==> src/rtl/uart_pkg.sv <==
// Shared UART receiver definitions: parity modes, receiver states and the
// three-sample majority vote used for every bit decision.
package uart_pkg;

  localparam int unsigned PAR_NONE = 0;
  localparam int unsigned PAR_EVEN = 1;
  localparam int unsigned PAR_ODD  = 2;

  typedef enum logic [2:0] {
    IDLE,
    START,
    DATA,
    PARITY,
    STOP,
    BREAK_WAIT
  } rx_state_e;

  function automatic logic majority3(input logic a, input logic b, input logic c);
    return (a & b) | (a & c) | (b & c);
  endfunction

endpackage

==> src/rtl/uart_rx_sync.sv <==
// Two-flop synchroniser for the asynchronous rx pin; both flops reset to RST_VAL.
module uart_rx_sync #(
  parameter logic RST_VAL = 1'b1
) (
  input  logic clk,
  input  logic reset,
  input  logic d_i,
  output logic q_o
);

  logic meta_q;
  logic sync_q;

  always_ff @(posedge clk or negedge reset) begin
    if (!reset) begin
      meta_q <= RST_VAL;
      sync_q <= RST_VAL;
    end else begin
      meta_q <= d_i;
      sync_q <= meta_q;
    end
  end

  assign q_o = sync_q;

endmodule

==> src/rtl/uart_rx_frame.sv <==
// Parametrised UART receiver: majority-vote bit sampling, glitch/break handling,
// framing/parity/overrun flags and a valid/ready output register.
module uart_rx_frame
  import uart_pkg::*;
#(
  parameter int unsigned CLKS_PER_BIT = 32,
  parameter int unsigned DATA_BITS    = 8,
  parameter int unsigned PARITY       = 0,
  parameter int unsigned STOP_BITS    = 1
) (
  input  logic                 clk,
  input  logic                 reset,
  input  logic                 rx,
  output logic [DATA_BITS-1:0] data_out,
  output logic                 data_valid,
  input  logic                 data_ready,
  output logic                 frame_err,
  output logic                 parity_err,
  output logic                 overrun,
  output logic                 busy
);

  localparam int unsigned H     = CLKS_PER_BIT / 2;
  localparam int unsigned CNT_W = $clog2(CLKS_PER_BIT);
  localparam int unsigned IDX_W = $clog2(DATA_BITS + 1);

  logic                 rxs;
  rx_state_e            state_q, state_d;
  logic [CNT_W-1:0]     cnt_q, cnt_d;
  logic [IDX_W-1:0]     idx_q, idx_d;
  logic [DATA_BITS-1:0] shreg_q, shreg_d;
  logic                 ferr_q, ferr_d;
  logic                 perr_q, perr_d;
  logic                 s0_q, s1_q;
  logic                 samp_c, dec_c, load_c;

  logic [DATA_BITS-1:0] dout_q;
  logic                 valid_q, fe_q, pe_q, ovr_q, busy_q;

  uart_rx_sync #(.RST_VAL(1'b1)) u_sync (
    .clk   (clk),
    .reset (reset),
    .d_i   (rx),
    .q_o   (rxs)
  );

  // Third vote is taken live at H+1 so the decision lands on the following edge.
  assign samp_c = (cnt_q == CNT_W'(H + 1));
  assign dec_c  = majority3(s0_q, s1_q, rxs);

  always_ff @(posedge clk or negedge reset) begin
    if (!reset) begin
      state_q <= IDLE;
      cnt_q   <= '0;
      idx_q   <= '0;
      shreg_q <= '0;
      ferr_q  <= 1'b0;
      perr_q  <= 1'b0;
      s0_q    <= 1'b1;
      s1_q    <= 1'b1;
    end else begin
      state_q <= state_d;
      cnt_q   <= cnt_d;
      idx_q   <= idx_d;
      shreg_q <= shreg_d;
      ferr_q  <= ferr_d;
      perr_q  <= perr_d;
      if (cnt_q == CNT_W'(H - 1)) s0_q <= rxs;
      if (cnt_q == CNT_W'(H))     s1_q <= rxs;
    end
  end

  always_comb begin
    state_d = state_q;
    cnt_d   = cnt_q;
    idx_d   = idx_q;
    shreg_d = shreg_q;
    ferr_d  = ferr_q;
    perr_d  = perr_q;
    load_c  = 1'b0;

    // Bit timing runs freely across state changes, which happen mid-bit.
    if (state_q != IDLE && state_q != BREAK_WAIT) begin
      cnt_d = (cnt_q == CNT_W'(CLKS_PER_BIT - 1)) ? '0 : cnt_q + 1'b1;
    end

    case (state_q)
      IDLE: begin
        cnt_d  = '0;
        idx_d  = '0;
        ferr_d = 1'b0;
        perr_d = 1'b0;
        if (!rxs) state_d = START;
      end
      START: begin
        if (samp_c) begin
          idx_d   = '0;
          state_d = dec_c ? IDLE : DATA;
        end
      end
      DATA: begin
        if (samp_c) begin
          shreg_d = {dec_c, shreg_q[DATA_BITS-1:1]};
          idx_d   = idx_q + 1'b1;
          if (idx_q == IDX_W'(DATA_BITS - 1)) begin
            idx_d   = '0;
            state_d = (PARITY != PAR_NONE) ? uart_pkg::PARITY : STOP;
          end
        end
      end
      uart_pkg::PARITY: begin
        if (samp_c) begin
          perr_d  = (PARITY == PAR_ODD) ? ~(^shreg_q ^ dec_c) : (^shreg_q ^ dec_c);
          state_d = STOP;
        end
      end
      STOP: begin
        if (samp_c) begin
          if (!dec_c) ferr_d = 1'b1;
          idx_d = idx_q + 1'b1;
          if (idx_q == IDX_W'(STOP_BITS - 1)) begin
            load_c  = 1'b1;
            idx_d   = '0;
            state_d = (shreg_q == '0 && ferr_d) ? BREAK_WAIT : IDLE;
          end
        end
      end
      BREAK_WAIT: begin
        if (rxs) state_d = IDLE;
      end
      default: state_d = IDLE;
    endcase
  end

  // Output register: a load wins over a same-cycle consume.
  always_ff @(posedge clk or negedge reset) begin
    if (!reset) begin
      dout_q  <= '0;
      valid_q <= 1'b0;
      fe_q    <= 1'b0;
      pe_q    <= 1'b0;
      ovr_q   <= 1'b0;
      busy_q  <= 1'b0;
    end else begin
      if (load_c) begin
        dout_q  <= shreg_q;
        fe_q    <= ferr_d;
        pe_q    <= perr_q;
        ovr_q   <= valid_q && !data_ready;
        valid_q <= 1'b1;
      end else if (valid_q && data_ready) begin
        valid_q <= 1'b0;
      end
      busy_q <= (state_d != IDLE);
    end
  end

  assign data_out   = dout_q;
  assign data_valid = valid_q;
  assign frame_err  = fe_q;
  assign parity_err = pe_q;
  assign overrun    = ovr_q;
  assign busy       = busy_q;

endmodule

==> config.mk <==
export PLATFORM = asap7
export DESIGN_NAME = uart_rx_frame
export DESIGN_NICKNAME = d
export VERILOG_FILES = /design/src/rtl/uart_pkg.sv /design/src/rtl/uart_rx_sync.sv /design/src/rtl/uart_rx_frame.sv
export SDC_FILE = /design/constraint.sdc
export NUM_CORES = 1
export LEC_CHECK = 0
export ABC_AREA = 1
export BUFFER_PORTS_ARGS = -buffer_cell BUFx4_ASAP7_75t_R
export CORE_ASPECT_RATIO = 1.25
export CORE_MARGIN = 1
export CORE_UTILIZATION = 25
export CORNER = TC
export CTS_CLUSTER_SIZE = 14
export DETAILED_ROUTE_END_ITERATION = 10
export SETUP_SLACK_MARGIN = 40.0
export SLEW_MARGIN = 10
export SYNTH_ARGS = -nofsm -noshare
export SYNTH_HDL_FRONTEND = slang
export SYNTH_SLANG_ARGS = --single-unit
export TNS_END_PERCENT = 50
==> constraint.sdc <==
# times in ps, capacitances in fF
create_clock -name clk -period 260 [get_ports clk]
set_clock_uncertainty 5 [all_clocks]
set_input_delay 13 -clock clk [delete_from_list [all_inputs] [get_ports clk]]
set_output_delay 13 -clock clk [all_outputs]
set_load 2 [all_outputs]
# [Yosys cells after proc, flatten, opt, wreduce, memory -nomap -nowiden]
# Index checks and enable logic that the tools add are counted.
# Widths: inputs -> output; s select.
[op_classes] n_addsub=2 n_mul=0 n_div=0 n_lt_le_gt_ge=0 n_eq_ne=15 shifts=0 muxes=32 bitwise=6 reduce_logical=18
[op_table] op="$mux 3" count=9
[op_table] op="$mux 4" count=5
[op_table] op="$pmux 3 s6" count=1
[op_table] op="$pmux 4 s4" count=1
[op_table] op="$eq 5x5->1 const B" count=3
[op_table] op="$mux 5" count=3
[op_table] op="$mux 1" count=10
[op_table] op="$logic_not 8->1" count=1
[op_table] op="$ne 2x2->1 const B" count=4
[op_table] op="$reduce_xor 8->1" count=1
[op_table] op="$eq 3x2->1 const B" count=2
[op_table] op="$eq 3x3->1 const B" count=2
[op_table] op="$reduce_bool 2->1" count=3
[op_table] op="$reduce_bool 3->1" count=2
[op_table] op="$add 5x1->5 const B" count=1
[op_table] op="$eq 5x4->1 const B" count=1
[op_table] op="$add 4x1->4 const B" count=1
[op_table] op="$eq 4x3->1 const B" count=1
[op_table] op="$logic_and 1x1->1" count=4
[op_table] op="$logic_not 4->1" count=1
[op_table] op="$pmux 1 s2" count=2
[op_table] op="$reduce_and 2->1" count=2
[op_table] op="$reduce_and 4->1" count=1
[op_table] op="$reduce_bool 4->1" count=1
[op_table] op="other kinds (8)" count=11
[word_totals] regBits=39 latchBits=0 mem_bits_rw=0 rom_bits=0 input_bits=4 word_cells=89 memories=0

# [Logic depth before layout (Yosys ltp)]
# Gate-level depths: netlist (run 1).
[depth] ltp_word=12 depth_mapped=8

# [Cells and area by module]
# From an unflattened synthesis (run 1), not the netlist that was laid out.
[unflattened] cells_unflattened=230 hier_area_um2=32.484
[by_module_without_submodules] mod="uart_rx_frame" instances=1 cells_per_inst=225 area_each_um2=31.537
[by_module_without_submodules] mod="uart_rx_sync" instances=1 cells_per_inst=5 area_each_um2=0.948

# [Worst setup path after synthesis (run 1)]
# No wires, ideal clock.
[synth_timing] path_kind="flip-flop to flip-flop" startpoint="register state_q[2]" endpoint="register idx_q[0]" t_arrival_ps=235.8 required_time_ps=232.8 slack_ps=-3.0 stages_incl_launch_ff=8 n_path_buf=0 synth_period_minus_slack_ps=263.0 cell_sequence="DFFASRHQNx1 -> INVx3 -> AND3x4 -> NOR2x2 -> NAND2x1 -> AOI21x1 -> AND2x4 -> NOR2x2"
[synth_via] elab_chain_cells=3 elab_cells_between_ends=10 classes_between="eq/ne: 6; mux: 1; reduce/logical: 3"
[synth_rtl] item="start: declaration" line="uart_rx_frame.sv:28" rtl="rx_state_e state_q, state_d;"
[synth_rtl] item="start signal: assignment" line="uart_rx_frame.sv:62" rtl="state_q <= state_d;"
[synth_rtl] item="$eq 3x3->1, or another cell as far along" line="uart_rx_frame.sv:87" rtl="case (state_q)"
[synth_rtl] item="$reduce_bool 4->1 (no source line) / $ne 2x2->1 (equally long branches)"
[synth_rtl] item="$reduce_and 4->1 (no source line)"
[synth_rtl] item="end signal: assignment" line="uart_rx_frame.sv:64" rtl="idx_q <= idx_d;"
[synth_rtl] item="end: declaration" line="uart_rx_frame.sv:30" rtl="logic [IDX_W-1:0] idx_q, idx_d;"
# Parallel ways exist; a longest one is shown, timed or not.
# A chain may end at the register's enable or synchronous reset.

# [Worst setup path in the final report (run 1)]
[layout_timing] startpoint="register state_q[2]" endpoint="register busy_q, in the netlist busy"
[layout_via] elab_chain_cells=4 elab_cells_between_ends=16 classes_between="eq/ne: 5; mux: 9; reduce/logical: 2"
[layout_rtl] item="$mux 3 (on tied branches)" line="uart_rx_frame.sv:121, uart_rx_frame.sv:105"
[layout_rtl] item="$mux 3 (on tied branches)" line="uart_rx_frame.sv:118, uart_rx_frame.sv:102"
[layout_rtl] item="$pmux 3 s6 *" line="uart_rx_frame.sv:87"
[layout_rtl] item="$reduce_bool 3->1 *" line="uart_rx_frame.sv:154" rtl="busy_q <= (state_d != IDLE);"
[layout_rtl] item="end signal: assignment" line="uart_rx_frame.sv:154"
[layout_rtl] item="end: declaration" line="uart_rx_frame.sv:38" rtl="logic valid_q, fe_q, pe_q, ovr_q, busy_q;"
# Every way passes the cells marked *; elsewhere a longest branch is shown, timed or not.

==> results_dict.tcl, run 1 <==
set metrics [dict create \
    outcome "completed" \
    avgSynthCellArea_um2 0.147 \
    synth.most_common_cell "DFFASRHQNx1" \
    synth_area_um2 32.0 \
    dp_cells 385 \
    ys_dominant_reg_cell "DFFASRHQNx1" \
    root_buffer "BUFx4" \
    grt_pass1_vias 2119 \
    fin_nets 338 \
    fp.coreArea_um2 125 \
    worstPathArrival_ps 285 \
    synth_top_cells_by_area "DFFASRHQNx1 46%, NOR2x1 6.6%, OAI21x1 6.2%, AO21x1 5.7%, NAND2x1 5.5%" \
    synthCells 217 \
    n_antenna_cell 0 \
    wire_per_inst_um 1.30 \
    crit_required_ps 296 \
    fmax_mhz 4020 \
    die_y_um 14.6 \
    drt_iter0_drc 34 \
    yosysTopAreaCellShare_pct 46.3 \
    ys_top_cells_by_count "39 x DFFASRHQNx1, 30 x INVx1, 24 x NOR2x1" \
    start_util_pct 25.6 \
    setup_viol 0 \
    pwr_density_cell_nw_per_um2 13300 \
    num_rows 46 \
    worst_ir_drop_vdd_v 0.00452 \
    die_w_um 12.1 \
    power.total_mw 0.600 \
    ant_nets 0 \
    grt_start_max_net_pins 40 \
    finalCritPeriodShare_pct 95.8 \
    viasPerCell 4.98 \
    yosysUniqueCellTypes 31 \
    cts_buffer_depth 2 \
    async_reset_ff_share_pct 100 \
    yosysTopAreaCell "DFFASRHQNx1" \
    numPortBuffers 16 \
    critPathKind "reg -> reg" \
    worstHoldPathType "in -> reg" \
    grt_pass1_wl_um 958 \
    drive_gt1_share_pct 39.8 \
    cts_sinks 39 \
    cts_tree "done" \
    worst_pin_slew_ps 177 \
    leakage_nw 40.3 \
    htreeDepth 2 \
    clock_latency_ps 56 \
    remaining_drc_errors 0 \
    syn_to_final_growth_pct 40.7 \
    drv_slew 0 \
    drt-total-wl_um 554 \
    grt_use_total_pct 4.16 \
    grt_setup_unrepaired "true" \
    gpl.final_weighted_congestion 0.520 \
    start_kind "flop" \
    grt_overflow 0 \
    slew_headroom_pct 44.7 \
    clk_pin_slew_ps 22 \
    ys_seq_area_share_pct 46.3 \
    end_kind "flop" \
    dp_hpwl_um 397 \
    die_area_um2 177 \
    ioPinCount 17 \
    cp_max_fo 6 \
    firstDrtPassIters 3 \
    synth-seq-cells 39 \
    vias 2120 \
    finalHoldViolCount 0 \
    fin_crit_ps 249 \
    hold_slack_ps 9.30 \
    cts_inserted_buffers 5 \
    fin_util_pct 36.1 \
    max-cap-violations 0 \
    instances_no_fill 426 \
    yosysWarningCount 1 \
]
==> metrics by stage <==
step	worst slack, ps	instance area [µm²]	setup TNS [ps]
6_report	10.9	45.0	0
5_1_grt	3.71	45.0	0
4_1_cts	11.4	44.3	0
2_1_floorplan	-2.72	33.7	-2.72
3_3_place_gp	4.21	40.1	0
3_5_place_dp	-0.885	40.1	-0.885
==> logic make-up (layout without fill, tap and decap cells) <==
family                   after synthesis  count (layout)  synth area share (%)
AND/OR/NAND/NOR                       79              79                  26.3
adder cells (fa/ha/maj)                1               1                 0.411
AO/OA/AOI/OAI                         51              51                  16.6
other                                  1              39                 0.137
flip-flops                            39              39                  46.3
XOR/XNOR                               8               8                  4.01
buffers and inverters                 38             117                  6.25
==> repair_timing <==
action	in CTS	in global routing
setup endpoints to repair	35	35
hold buffers	8	0
resized for setup	16	7
cloned	2	0
pin swaps	15	9
setup buffers	21	3
hold endpoints to repair	42	0
==> where the power goes <==
part           internal [mW]  total, mW  switching (mW)
logic                  0.144      0.296           0.152
clock network         0.0637      0.119          0.0556
registers              0.160      0.185          0.0254
total                  0.367      0.600           0.233
==> critical path, stage by stage, from the launching register on <==
cell	delay (ps)
DFFASRHQNx1	79
BUFx3	30
OR3x2	43
NOR2x1	16
NOR2x1	15
NAND2x1	13
NOR2x1	15
NAND2x1	16
==> state kept, by name, summed over array words and instances (netlist names) <==
register	flops
overrun	1
u_sync.q_o	1
ferr_q	1
u_sync.meta_q	1
idx_q	4
shreg_q	8
busy	1
perr_q	1
s0_q	1
data_valid	1
frame_err	1
state_q	3
data_out	8
parity_err	1
s1_q	1
cnt_q	5
==> layout by cell type, fill, tap and decap left out, drive strengths merged <==
cell type | Yosys | routed
AND2 | 6 | 6
AND3 | 7 | 7
AND4 | 1 | 1
AO21 | 21 | 21
AOI21 | 8 | 8
BUF | 5 | 84
DFFASRHQN | 39 | 39
INV | 33 | 33
MAJ | 1 | 1
NAND2 | 23 | 23
NAND3 | 6 | 6
NOR2 | 26 | 26
NOR3 | 1 | 1
OA21 | 4 | 4
OAI21 | 17 | 17
OAI22 | 1 | 1
OR2 | 4 | 4
OR3 | 5 | 5
TIEHI | 1 | 39
XNOR2 | 1 | 1
XOR2 | 7 | 7
==> final cells by class <==
class,instances,area [µm²]
sequential,39,14.8
multi-input combinational,139,15.9
timing repair buffer,77,7.41
tap,92,2.68
inverter,33,1.59
tie,39,1.71
clock buffer,7,0.889
fill,595,79.8
==> worst paths after layout <==
| kind | cells past startpoint | slack (ps) | end | start |
|---|---|---|---|---|
| worst max-delay path | 7 | 11 | busy | state_q[2] |
| max in group asynchronous | 3 | 154 | s1_q | reset |
| worst max register to register | 7 | 11 | busy | state_q[2] |
| min in group asynchronous | 3 | 19 | cnt_q[3] | reset |
| worst min-delay path | 4 | 9 | u_sync.meta_q | rx |
| worst min register to register | 1 | 43 | u_sync.q_o | u_sync.meta_q |
==> per-layer routing <==
layer	global-route usage, %	vias to the layer above	routed length, µm
M1	-	876	-
M2	7.88	1184	198
M3	9.64	48	320
M4	0.824	12	20
M5	1.66	0	15
M6	0	0	0
M7	0	-	0
Note: power is estimated with default switching activity, not from simulation.
==> run 2: changes to the inputs <==
--- a/config.mk
+++ b/config.mk
@@ -13,7 +13,6 @@
 export CORNER = TC
 export CTS_CLUSTER_SIZE = 14
 export DETAILED_ROUTE_END_ITERATION = 10
-export SETUP_SLACK_MARGIN = 40.0
 export SLEW_MARGIN = 10
 export SYNTH_ARGS = -nofsm -noshare
 export SYNTH_HDL_FRONTEND = slang
==> constraint.sdc (replaced) <==
# times in ps, capacitances in fF
create_clock -name clk -period 265 [get_ports clk]
set_clock_uncertainty 5 [all_clocks]
set_input_delay 13.25 -clock clk [delete_from_list [all_inputs] [get_ports clk]]
set_output_delay 13.25 -clock clk [all_outputs]
set_load 2 [all_outputs]
==> run 2 against run 1 <==
Against the previous run:
- fmax shrank 2.8%
- sequential power fell by 2%
- global-route usage is 0.28 points lower
- critical path type unchanged
- worst setup slack lost 2.2 ps
- combinational power shrank 18%
==> results_dict.tcl, run 2 (same netlist as run 1, synthesis figures left out) <==
set metrics [dict create \
    min_from "rx" \
    crit_required_ps 298 \
    grt_overflow 0 \
    gpl.final_weighted_congestion 0.544 \
    setup_slack_ps 8.75 \
    wl_m3_um 286 \
    instances_no_fill 400 \
    cts_sinks 39 \
    crit_chain "INVx3 > AND3x4 > NOR2x2 > NAND2x1 > AOI21x1 > BUFx3 > OAI21x1" \
    reg2reg_slack_ps 9 \
    grt_pass1_vias 2047 \
    end_kind "flop" \
    crit-reg2reg-launch "state_q[2]" \
    cp_max_fo 7 \
    p_comb_share_pct 44.6 \
    ioPinCount 17 \
    multi_input_area_um2 15.1 \
    grt_start_max_net_pins 40 \
    fmax_mhz 3900 \
    start_kind "flop" \
    seq_area_um2 14.8 \
    finalHoldViolCount 0 \
    finalCritPeriodShare_pct 96.7 \
    drv_slew 0 \
    n_antenna_cell 0 \
    firstDrtPassIters 4 \
    setup_viol 0 \
    die_w_um 12.1 \
    drt-total-wl_um 510 \
    wl_m2_um 192 \
    fin_crit_ps 256 \
    start_util_pct 25.6 \
    outcome "completed" \
    grt_pass1_wl_um 899 \
    slew_headroom_pct 45.1 \
    fin_setup_tns_ps 0 \
    worst_pin_slew_ps 176 \
    p_seq_share_pct 33.3 \
    die_area_um2 177 \
    clk_pin_slew_ps 23 \
    worstHoldPathType "in -> reg" \
    power.share.clock_pct 22.0 \
    vias 1959 \
    num_rows 46 \
    fp.coreArea_um2 125 \
    cts_inserted_buffers 5 \
    cp-startpoint "state_q[2]" \
    drt_iter0_drc 46 \
    die_y_um 14.6 \
    cts_tree "done" \
    dp_hpwl_um 398 \
    ant_nets 0 \
    drive_gt1_share_pct 30.8 \
    p_switching_mw 0.210 \
    slowest_stage "DFFASRHQNx1" \
    pwr_density_cell_nw_per_um2 13100 \
    max-cap-violations 0 \
    max_stage_delay_ps 79 \
    remaining_drc_errors 0 \
    viasPerCell 4.90 \
    numPortBuffers 16 \
    fin_util_pct 33.2 \
    root_buffer "BUFx4" \
    layout_common_cells "39 x DFFASRHQNx1, 39 x TIEHIx1, 30 x INVx1, 24 x NOR2x1, 24 x BUFx3" \
    hold_slack_ps 8.99 \
    leakage_nw 32.8 \
    fillers 628 \
    dp_cells 380 \
    p_int_mw 0.334 \
    htreeDepth 2 \
    fin_nets 311 \
    critPathKind "reg -> reg" \
    cts_buffer_depth 2 \
    swShare_pct 38.5 \
    worstPathArrival_ps 289 \
    grt_setup_unrepaired "true" \
    syn_to_final_growth_pct 29.5 \
    place_ws_ps -0.330 \
    wire_per_inst_um 1.28 \
    grt_use_total_pct 3.88 \
    routed-wl-m4_um 14 \
    worst_ir_drop_vdd_v 0.00371 \
    clock_latency_ps 56 \
]
[run 2: area by class of cell]
class,instances,area share (%)
well taps,92,6.48
clock buffers,7,2.15
tie cells,39,4.12
flip-flops and latches,39,35.7
inverters,33,3.63
clock inverters,1,0.176
repair buffers,50,11.1
multi-input cells,139,36.6
[run 2: path summary, 6_finish.rpt]
check | to | depth (start not counted)
min in group asynchronous | cnt_q[4] | 3
hold / removal | u_sync.meta_q | 4
hold reg to reg | u_sync.q_o | 1
max in group asynchronous | s1_q | 3
setup / recovery | idx_q[3] | 7
setup reg to reg | idx_q[3] | 7
[run 2: per-stage QoR]
step	total power, mW	cell area, µm²
2_1_floorplan	0.363	33.6
3_3_place_gp	0.424	39.5
3_5_place_dp	0.426	39.5
4_1_cts	0.548	41.0
5_1_grt	0.569	41.4
6_report	0.544	41.4
[run 2: what timing repair did]
item,in CTS,in global routing
hold buffers,8,0
setup buffers,0,4
resized for setup,0,1
endpoints found under the hold margin,42,0
setup endpoints to repair,0,6
[run 2: critical path, delay by kind of cell (launching register included)]
kind	cells	cell delay [ps]
compound gates	2	43
buf+inv	2	48
flops	1	79
simple gates	3	61
[run 2: routing by layer]
layer / global-route usage [%] / vias to the layer above / share of wire (%)
M1: - / 824 / -
M2: 7.58 / 1086 / 38
M3: 8.78 / 37 / 56
M4: 0.646 / 12 / 2.7
M5: 1.70 / 0 / 3.3
M6: 0 / 0 / 0
M7: 0 / - / 0
[run 2: power groups by stage]
| stage | registers, mW | clock network, mW | logic, mW |
|---|---|---|---|
| final | 0.181 | 0.120 | 0.243 |
| after floorplan | 0.191 | 0 | 0.172 |
| after global placement | 0.186 | 0 | 0.238 |
| after global routing | 0.184 | 0.128 | 0.257 |
| after CTS | 0.182 | 0.124 | 0.243 |
| after detailed placement | 0.186 | 0 | 0.240 |
==> run 3: changes to the inputs <==
--- a/config.mk
+++ b/config.mk
@@ -5,7 +5,6 @@
 export SDC_FILE = /design/constraint.sdc
 export NUM_CORES = 1
 export LEC_CHECK = 0
-export ABC_AREA = 1
 export BUFFER_PORTS_ARGS = -buffer_cell BUFx4_ASAP7_75t_R
 export CORE_ASPECT_RATIO = 1.25
 export CORE_MARGIN = 1
==> run 3 against run 2 <==
Against the previous run:
- critical path depth shrank 1
- worst setup slack lost 0.96 ps
- fmax shrank 0.37%
- final area shrank 2.0%
- clock power shrank 3%
- synthesized cell count shrank 1.4%
- hold slack gained 1.6 ps
- global-route usage grew 0.19 points
- die area shrank 1.9%
- critical endpoint is now busy
==> results_dict.tcl, run 3 <==
set metrics [dict create \
    wire_per_inst_um 1.43 \
    ys_seq_area_share_pct 47.3 \
    dp_hpwl_um 426 \
    syn_to_final_growth_pct 29.8 \
    worstPathArrival_ps 303 \
    crit_path_frequent_cell "AO21x1" \
    ys_dominant_reg_cell "DFFASRHQNx1" \
    start_kind "flop" \
    drt_iter0_drc 47 \
    crit_family "simple AND/OR/NAND/NOR gates" \
    synth_area_um2 31.2 \
    power.total_mw 0.694 \
    setup_slack_ps 7.79 \
    start_util_pct 25.9 \
    synth-seq-cells 39 \
    critPathBufInv 1 \
    placed_area_um2 38.7 \
    num_rows 45 \
    critPathKind "reg -> reg" \
    worst_ir_drop_vdd_v 0.00423 \
    yosysWarningCount 1 \
    async_reset_ff_share_pct 100 \
    ioPinCount 17 \
    p_switching_mw 0.245 \
    grt_setup_unrepaired "false" \
    p_int_mw 0.449 \
    pwr_density_cell_nw_per_um2 17100 \
    viasPerCell 5.56 \
    slew_headroom_pct 42.7 \
    slowest_stage "DFFASRHQNx1" \
    cts_inserted_buffers 5 \
    root_buffer "BUFx4" \
    place_ws_ps 0.706 \
    gpl.final_weighted_congestion 0.529 \
    worst_pin_slew_ps 183 \
    leakage_nw 32.3 \
    fin_crit_ps 257 \
    outcome "completed" \
    yosysUniqueCellTypes 31 \
    grt_pass1_vias 2071 \
    end_kind "flop" \
    yosysTopAreaCell "DFFASRHQNx1" \
    layout_common_cells "39 x DFFASRHQNx1, 39 x TIEHIx1, 28 x INVx1, 28 x BUFx3, 21 x BUFx4" \
    htreeDepth 2 \
    finalCritPeriodShare_pct 97.1 \
    drive_gt1_share_pct 38.4 \
    max_stage_delay_ps 63 \
    cts_buffer_depth 2 \
    drv_slew 0 \
    grt_overflow 0 \
    grt_use_total_pct 4.07 \
    numPortBuffers 16 \
    remaining_drc_errors 0 \
    die_area_um2 174 \
    synth_top_cells_by_area "DFFASRHQNx1 47%, NAND2x1 5.6%, OA21x2 4.9%, AOI21x1 4.1%, AO21x1 3.9%" \
    die_y_um 14.5 \
    cts_sinks 39 \
    drt-total-wl_um 562 \
    swShare_pct 35.3 \
    die_w_um 12.0 \
    crit_chain "NAND2x1 > OR4x2 > BUFx3 > AO21x1 > AO21x1 > OR3x2" \
    clk_pin_slew_ps 21 \
    worstHoldPathType "in -> reg" \
    finalHoldViolCount 0 \
    setup_viol 0 \
    fp.coreArea_um2 121 \
    fmax_mhz 3890 \
    yosysTopAreaCellShare_pct 47.3 \
    grt_start_max_net_pins 40 \
    ys_top_cells_by_count "39 x DFFASRHQNx1, 28 x INVx1, 20 x NAND2x1" \
    cts_tree "done" \
    ant_nets 0 \
    crit_required_ps 310 \
    clock_latency_ps 55 \
    max-cap-violations 0 \
    n_antenna_cell 0 \
    fin_nets 306 \
    grt_pass1_wl_um 934 \
    cp_max_fo 8 \
    firstDrtPassIters 4 \
    synth.most_common_cell "DFFASRHQNx1" \
    avgSynthCellArea_um2 0.146 \
    power.share.clock_pct 16.7 \
    p_comb_share_pct 52.7 \
    synthCells 214 \
    final_area_um2 40.6 \
    vias 2178 \
    p_seq_share_pct 30.6 \
    fin_setup_tns_ps 0 \
]
==> run 3: cell count changes after synthesis, sizes merged, moves of 5 or more <==
| cell | previous run | this run |
|---|---|---|
| XOR2 | 7 | 1 |
| BUF | 5 | 11 |
| NAND3 | 6 | 0 |
| OA21 | 4 | 15 |
| OA211 | 0 | 6 |
| INV | 33 | 28 |
| XNOR2 | 1 | 7 |
| AO21 | 21 | 14 |
| OAI21 | 17 | 3 |
| AND2 | 6 | 13 |
| NOR2 | 26 | 8 |
==> run 3: layout make-up <==
type,count,area (µm²)
timing repair buffer,54,4.96
tie,39,1.71
fill,565,80.2
clock buffer,7,0.889
inverter,28,1.22
tap,90,2.62
sequential,39,14.8
multi-input combinational,135,14.4
==> run 3: power groups by stage <==
stage                     Combinational (mW)  Clock (mW)  Sequential, mW
after global placement                 0.356           0           0.216
after floorplan                        0.262           0           0.231
after global routing                   0.382       0.123           0.215
final                                  0.366       0.116           0.212
after CTS                              0.361       0.119           0.213
after detailed placement               0.358           0           0.217
==> run 3: per-layer routing <==
metal / vias up / global-route usage (%) / routed length, µm
M7: - / 0 / 0
M1: 852 / - / -
M4: 14 / 0.835 / 24
M2: 1239 / 8.54 / 216
M6: 0 / 0 / 0
M3: 73 / 8.57 / 300
M5: 0 / 1.80 / 20
==> run 3: final timing paths <==
kind,from,to,slack [ps],cells past startpoint
worst max-delay path,cnt_q[2],busy,8,6
worst min-delay path,rx,u_sync.meta_q,11,4
worst max register to register,cnt_q[2],busy,8,6
worst min register to register,u_sync.meta_q,u_sync.q_o,42,1
max in group asynchronous,reset,s0_q,154,3
min in group asynchronous,reset,data_out[3],14,3
==> run 3: logic make-up (layout without fill, tap and decap cells) <==
| family | Yosys count | in the layout | synth area share [%] |
|---|---|---|---|
| simple gates | 68 | 68 | 20.4 |
| buf+inv | 39 | 89 | 6.95 |
| compound gates | 56 | 56 | 19.8 |
| flops | 39 | 39 | 47.3 |
| other cells | 1 | 39 | 0.140 |
| xor+xnor | 8 | 8 | 4.11 |
| fa+ha+maj | 3 | 3 | 1.26 |
==> run 3: metrics by stage <==
| stage | utilization (%) | std cells | hold slack (ps) |
|---|---|---|---|
| 2_1_floorplan | - | 252 | -18.4 |
| 3_3_place_gp | 32.1 | 374 | 20.9 |
| 3_5_place_dp | 32.1 | 374 | 20.9 |
| 4_1_cts | 33.3 | 389 | 9.45 |
| 5_1_grt | 33.6 | 392 | 9.21 |
| 6_report | 33.6 | 392 | 10.6 |
==> run 3: timing repair <==
action	4_1_cts	5_1_grt
gates resized for setup	0	1
setup endpoints to repair	0	16
hold buffers	8	0
setup buffers	0	3
hold endpoints to repair	42	0
==> run 3: tightest hold or removal path, delay by kind of cell <==
family	cells	cell delay (ps)
buffers and inverters	4	73
